### src/rtl/fixedpoint_pkg.sv
// rtl/fixedpoint_pkg.sv - shared fixed-point widths, FSM states and sign-magnitude helpers
package fixedpoint_pkg;

  localparam int N       = 8;
  localparam int Q       = 6;
  localparam int PROD_W  = 2 * N - 1;
  localparam int MAX_MAG = (1 << (N - 1)) - 1;

  // Helpers work at a fixed wide width; callers extend/slice to their own width.
  localparam int TC_W = 32;

  typedef enum logic [1:0] {
    ACCUM = 2'd0,
    ROUND = 2'd1,
    HOLD  = 2'd2
  } state_t;

  typedef struct packed {
    logic            sign;
    logic [TC_W-1:0] mag;
  } sm_t;

  function automatic logic signed [TC_W-1:0] sm_to_tc(input logic [TC_W-1:0] mag,
                                                      input logic sign);
    logic signed [TC_W-1:0] v;
    v = $signed(mag);
    return sign ? -v : v;
  endfunction

  function automatic sm_t tc_to_sm(input logic signed [TC_W-1:0] v);
    sm_t r;
    r.sign = v[TC_W-1];
    r.mag  = v[TC_W-1] ? $unsigned(-v) : $unsigned(v);
    return r;
  endfunction

endpackage

### src/rtl/fixedpoint_requant.sv
// rtl/fixedpoint_requant.sv - two's-complement sum to N-bit sign-magnitude with round-half-away and clipping
module fixedpoint_requant
  import fixedpoint_pkg::*;
#(
  parameter int N     = 8,
  parameter int Q     = 6,
  parameter int ACC_W = 18
) (
  input  logic signed [ACC_W-1:0] acc,
  output logic        [N-1:0]     y,
  output logic                    sat
);

  localparam logic [TC_W-1:0] HALF    = TC_W'(1) << (Q - 1);
  localparam logic [TC_W-1:0] MAG_LIM = (TC_W'(1) << (N - 1)) - TC_W'(1);

  logic signed [TC_W-1:0] acc_ext;
  sm_t                    sm;
  logic [TC_W-1:0]        rounded;
  logic [TC_W-1:0]        mag;

  assign acc_ext = TC_W'(acc);

  always_comb begin
    sm      = tc_to_sm(acc_ext);
    rounded = (sm.mag + HALF) >> Q;
    sat     = 1'b0;
    mag     = rounded;
    if (rounded > MAG_LIM) begin
      mag = MAG_LIM;
      sat = 1'b1;
    end
    // A result that rounds to zero is always reported as +0.
    y = {sm.sign && (mag != '0), mag[N-2:0]};
  end

endmodule

### src/rtl/fixedpoint_accumulator.sv
// rtl/fixedpoint_accumulator.sv - sums LEN sign-magnitude products and requantises to N-bit Q format
module fixedpoint_accumulator
  import fixedpoint_pkg::*;
#(
  parameter int N     = 8,
  parameter int Q     = 6,
  parameter int LEN   = 4,
  parameter int ACC_W = 18
) (
  input  logic             i_clk,
  input  logic             i_rst,
  input  logic             i_valid,
  output logic             o_ready,
  input  logic [2*N-2:0]   i_c,
  output logic             o_valid,
  input  logic             i_ready,
  output logic [N-1:0]     o_y,
  output logic             o_sat
);

  localparam int CNT_W = (LEN > 1) ? $clog2(LEN) : 1;

  state_t                  state_q;
  state_t                  state_d;
  logic [CNT_W-1:0]        count;
  logic signed [ACC_W-1:0] acc;
  logic                    take;
  logic                    last;
  logic signed [TC_W-1:0]  addend_ext;
  logic [N-1:0]            rq_y;
  logic                    rq_sat;

  assign addend_ext = sm_to_tc(TC_W'(i_c[2*N-3:0]), i_c[2*N-2]);
  assign last       = (count == CNT_W'(LEN - 1));
  assign o_valid    = (state_q == HOLD);

  always_comb begin
    state_d = state_q;
    o_ready = 1'b0;
    take    = 1'b0;
    case (state_q)
      ACCUM: begin
        o_ready = 1'b1;
        take    = i_valid;
        if (i_valid && last) state_d = ROUND;
      end
      ROUND:   state_d = HOLD;
      HOLD:    if (i_ready) state_d = ACCUM;
      default: state_d = ACCUM;
    endcase
  end

  always_ff @(posedge i_clk) begin
    if (i_rst) begin
      state_q <= ACCUM;
      acc     <= '0;
      count   <= '0;
      o_y     <= '0;
      o_sat   <= 1'b0;
    end else begin
      state_q <= state_d;
      if (take) begin
        acc   <= acc + addend_ext[ACC_W-1:0];
        count <= last ? '0 : count + CNT_W'(1);
      end
      if (state_q == ROUND) begin
        o_y   <= rq_y;
        o_sat <= rq_sat;
      end
      // The sum is cleared only once the result has been handed off.
      if (state_q == HOLD && i_ready) acc <= '0;
    end
  end

  fixedpoint_requant #(
    .N     (N),
    .Q     (Q),
    .ACC_W (ACC_W)
  ) u_requant (
    .acc (acc),
    .y   (rq_y),
    .sat (rq_sat)
  );

endmodule
### config.mk
export PLATFORM = ihp-sg13g2
export DESIGN_NAME = fixedpoint_accumulator
export DESIGN_NICKNAME = d
export VERILOG_FILES = /design/src/rtl/fixedpoint_pkg.sv /design/src/rtl/fixedpoint_requant.sv /design/src/rtl/fixedpoint_accumulator.sv
export SDC_FILE = /design/constraint.sdc
export NUM_CORES = 1
export LEC_CHECK = 0
export BUFFER_PORTS_ARGS = -buffer_cell sg13g2_buf_1
export CORE_ASPECT_RATIO = 1.5
export CORE_UTILIZATION = 49
export CTS_CLUSTER_SIZE = 5
export DETAILED_ROUTE_END_ITERATION = 7
export MAX_ROUTING_LAYER = Metal4
export PLACE_DENSITY = 0.65
export REMOVE_ABC_BUFFERS = 1
export SYNTH_ARGS = -nofsm -noshare
export SYNTH_HDL_FRONTEND = slang
export SYNTH_SLANG_ARGS = --single-unit
### constraint.sdc
create_clock -name i_clk -period 3.2 [get_ports i_clk]
set_input_delay 0.48 -clock i_clk [delete_from_list [all_inputs] [get_ports i_clk]]
set_output_delay 0.48 -clock i_clk [all_outputs]
set_load 0.05 [all_outputs]
# Yosys cells after proc, flatten, opt, wreduce, memory -nomap -nowiden
# Index checks and enable logic that the tools add are counted.
[op_classes]
n_addsub = 5
order_cmp = 1
n_eq_ne = 5
n_mux = 10
reduce_logical = 7
[ops]
columns = ["op", "count"]
rows = [
  ["32-bit by 6-bit adder with 32-bit output, second input constant", 1],
  ["32-bit two-way mux", 1],
  ["18-bit negator with 32-bit output", 1],
  ["32-bit nonzero test", 1],
  ["26-bit by 7-bit > comparator with 1-bit output, second input constant", 1],
  ["26-bit two-way mux", 1],
  ["18-bit adder", 1],
  ["18-bit two-way mux", 1],
  ["14-bit negator with 18-bit output", 1],
  ["2-bit two-way mux", 3],
  ["2-bit one-hot mux with 3 select lines", 1],
  ["2-bit == test, second input constant", 2],
  ["1-bit logical AND", 3],
  ["1-bit two-way mux", 3],
  ["2-bit by 1-bit adder with 2-bit output, second input constant", 1],
  ["2-bit by 1-bit == test with 1-bit output, second input constant", 1],
  ["2-bit logical NOT", 1],
  ["2-bit by 1-bit inequality test with 1-bit output, second input constant", 1],
  ["2-bit inequality test, second input constant", 1],
  ["2-bit AND reduction", 1],
  ["2-bit OR reduction", 1],
]
[totals]
reg_bits = 31
inputBits = 19
out_inout_bits = 11
word_cells = 33

# Depth between registers and ports, before layout
[depth]
ltp_word = 7
mapped_depth = 15

# Hierarchy
# A second synthesis with hierarchy kept.
[unflattened]
hier_cells = 402
area_unflattened_um2 = 5208.8
[modules_own_cells]
columns = ["module", "instances", "cells_per_inst", "area_per_inst_um2", "seq_area_each_um2"]
rows = [
  ["fixedpoint_accumulator", 1, 322, 4401.7, 1518.7],
  ["fixedpoint_requant", 1, 80, 807.2, 0.0],
]

# Least setup slack after synthesis
# No wires, ideal clock.
[synth_path]
path_kind = "input port to flip-flop"
startpoint = "input port i_c[2]"
endpoint = "register acc[16]"
setup_time_ns = 0.118
arrival_time_ns = 2.323
required_ns = 3.082
path_slack_ns = 0.759
path_stages = 14
path_cell_list = "buf_8 -> or4_1 -> buf_2 -> mux2_1 -> and4_1 -> buf_2 -> nor2b_1 -> a221oi_1 -> a21o_1 -> a221oi_1 -> nor3_1 -> nor4_2 -> mux2_1 -> mux2_1"
[synth_via]
elab_chain_cells = 3
[synth_rtl]
columns = ["element", "line_no", "text"]
rows = [
  ["start: declaration", "fixedpoint_accumulator.sv:14", "input logic [2*N-2:0] i_c,"],
  ["14-bit negator with 18-bit output", "fixedpoint_pkg.sv:27", "return sign ? -v : v;"],
  ["18-bit two-way mux *", "fixedpoint_pkg.sv:27", ""],
  ["18-bit adder *", "fixedpoint_accumulator.sv:63", "acc <= acc + addend_ext[ACC_W-1:0];"],
  ["end signal: assignment", "fixedpoint_accumulator.sv:63", ""],
  ["end: declaration", "fixedpoint_accumulator.sv:26", "logic signed [ACC_W-1:0] acc;"],
]
# Every way passes the cells marked *; elsewhere a longest branch is shown, timed or not.
# A chain may end at the register's enable or synchronous reset.

# Worst setup path in the final report
[layout_path]
startpoint = "input port i_c[5]"
endpoint = "register acc[16]"
# The elaborated chain is that of the path after synthesis.

==> results.yml <==
cts:
  cts_tree: "built"
  clk-insertion-delay-late_ns: 0.22
  cts-root-buf: "buf_4"
  cts.htree.levels: 3
  cts_buffers: 9
  post_cts_resized: 0
  cts_setup_buffers: 0
  hold_buffers: 0
  cts.path.max_buffers: 2
  clkTransAtPathRegs_ns: 0.04
  cts.sinks: 31
timing:
  final_max_slew_viol_count: 0
  fmax_mhz: 376
  hold_ws_ns: 0.291
  slew-limit-headroom_pct: 81.6
  setup_tns_ns: 0
  timing.final.hold_violations: 0
  setup_viol: 0
  finalCriticalPeriod_ns: 2.66
  period_share_pct: 83.2
  rsz0062_at_grt: "false"
  worst-slew-pin-transition_ns: 0.462
  drv_fanout: 0
  skew_ns: 0.00557
logic_synthesis:
  ys_seq_area_share_pct: 24.8
  synth_cell_types: 32
  synth_top_area_share_pct: 24.8
  ys_seq_elements: 31
  netlist_area_um2: 6120
  yosys.area.top_type: "dfrbpq_1"
  yosys_warnings: 1
  synth_area_leaders: "dfrbpq_1 (25%), xnor2_1 (7.8%), nor2_1 (7.7%)"
  netlist_instances: 483
  ys.flop_type: "dfrbpq_1"
  syn_avg_cell_area_um2: 12.7
grt:
  grt-ovfl-total: 0
  grt_pass1_wl_um: 20100
  use_metal2_pct: 23.8
  first_global_vias: 3296
  antenna_found_initial: 0
  grtUsageTotal_pct: 11.5
  use_metal3_pct: 10.5
  grt_max_degree: 9
  busiest_layer: "Metal2"
  grtUsagemetal4_pct: 0.464
worst_setup_path:
  path_common_cell: "a221oi_1"
  cp_slowest_stage_delay_ns: 0.42
  path_class: "in -> reg"
  start_kind: "primary input"
  required_ns: 3.31
  path_cells: "buf_1, nor4_2, nand3_1, a221oi_1, and3_1, and2_1, a221oi_1, a221oi_1, a21oi_1, nor4_2, mux2_1, mux2_1"
  critical_path.max_fanout: 8
  cp.arrival_ns: 2.77
  crit_slowest_cell: "a221oi_1"
  end_kind: "flop"
finish:
  final_core_util_pct: 53.9
  antenna_cells: 0
  fin_area_um2: 6470
  drive_gt1_share_pct: 2.78
  finalNetCount: 559
  instances_no_fill: 539
  area_growth_pct: 5.84
power_and_ir_drop:
  powerDensity_nw_per_um2: 193
  power.leakage_nw: 361
  p_switching_w: 0.000381
  p_seq_share_pct: 49.5
  peakVddDrop_v: 0.00296
  internal-power_w: 0.000865
  netSwitchingFraction_pct: 30.6
  p_comb_share_pct: 34.6
  clockPowerShare_pct: 15.9
placement:
  gp_congestion: 0.595
  dp_cells: 529
  portBuffers: 29
  dp_hpwl_um: 10100
  dpl-instance-area_um2: 6340
floorplanning:
  row_count: 35
  die_x_um: 126
  design.core.area_um2: 12000
  die_area_um2: 21700
  taps: 0
  die_height_um: 172
  start_util_pct: 51.0
  io-pin-count: 30
detailed_routing:
  drt_first_pass_iters: 4
  routed_wl_um: 12100
  wire_per_inst_um: 22.5
  remaining_drc_errors: 0
  drt_iter0_markers: 277
  dr_total_vias: 3402
  via_per_inst: 6.31
  drt.antenna.violating_nets: 0
outcome:
  outcome: "complete, no violations"
worst_hold_path:
  min_path_type: "reg -> reg"
flow_run:
  cap_violations: 0
critical path: cells and delay by family:
kind / cells / cell delay [ns]
mux: 2 / 0.36
simple gates: 5 / 1.03
buf+inv: 1 / 0.12
compound gates: 4 / 0.77
cell usage in the layout (no fill, tap or decap):
cell type	instances
nor2_1	65
buf_1	58
o21ai_1	36
xnor2_1	33
dfrbpq_1	31
tiehi	31
a21oi_1	30
nand2_1	29
nor3_1	28
inv_1	21
a221oi_1	16
nand3_1	15
nand2b_1	14
and2_1	13
mux2_1	13
nor2b_1	11
xor2_1	10
nand3b_1	10
buf_4	10
a22oi_1	9
nor4_1	8
or2_1	8
a21o_1	8
or3_1	7
or4_1	6
nand4_1	5
and3_1	5
nor4_2	4
and4_1	4
nor3_2	1
power by group through the flow:
| stage | combinational (W) | clock (W) | sequential (W) |
|---|---|---|---|
| 2_1_floorplan | 0.000310 | 0 | 0.000621 |
| 3_5_place_dp | 0.000427 | 0 | 0.000624 |
| 6_report | 0.000431 | 0.000198 | 0.000617 |
| 4_1_cts | 0.000429 | 0.000209 | 0.000618 |
| 5_1_grt | 0.000481 | 0.000228 | 0.000623 |
| 3_3_place_gp | 0.000421 | 0 | 0.000623 |
layout make-up:
class	instances	area, um^2
Inverter	20	109
Timing Repair Buffer	59	435
Clock inverter	1	5.44
Tie cell	31	225
Fill cell	736	5530
Clock buffer	9	131
Multi-Input combinational cell	388	4050
Sequential cell	31	1520
stage by stage:
step | setup WS (ns) | power [W]
after floorplan | 0.604 | 0.000932
after global placement | 0.407 | 0.00104
after detailed placement | 0.325 | 0.00105
after CTS | 0.571 | 0.00126
after global routing | 0.359 | 0.00133
final | 0.538 | 0.00125
flip-flops by register name, summed over array words and instances (netlist names):
| name | count |
|---|---|
| acc | 18 |
| count | 2 |
| o_sat | 1 |
| o_y | 8 |
| state_q | 2 |
routing by layer:
metal / share of wire [%] / up-vias / routed length (um)
Metal5: 0 / - / 0
Metal4: 6.9 / 0 / 842
Metal3: 36 / 129 / 4380
Metal2: 57 / 1490 / 6920
Metal1: - / 1783 / -
cells by family after synthesis:
group / share of synthesized area, %
compound gates: 16.8
xor+xnor: 10.2
buf+inv: 8.84
flops: 24.8
mux: 3.86
other cells: 0.119
simple gates: 35.3
worst paths after layout:
check,from,endpoint,slack (ns),cells after the start
worst max-delay path,i_c[5],acc[16],0.54,12
worst min-delay path,o_y[7],o_y[7],0.29,2
worst max register to register,acc[9],acc[16],0.91,12
worst min register to register,o_y[7],o_y[7],0.29,2
cell usage after synthesis, types with 9 or more instances:
master / count
nor2b_1: 11
xor2_1: 10
nand2_1: 29
nand3b_1: 10
a22oi_1: 9
mux2_1: 13
buf_1: 26
a21oi_1: 30
nand3_1: 15
buf_2: 9
nor2_1: 65
xnor2_1: 33
and2_1: 13
dfrbpq_1: 31
inv_1: 20
nor3_1: 28
nand2b_1: 14
a221oi_1: 16
o21ai_1: 36
(Power assumes the default switching activity.)
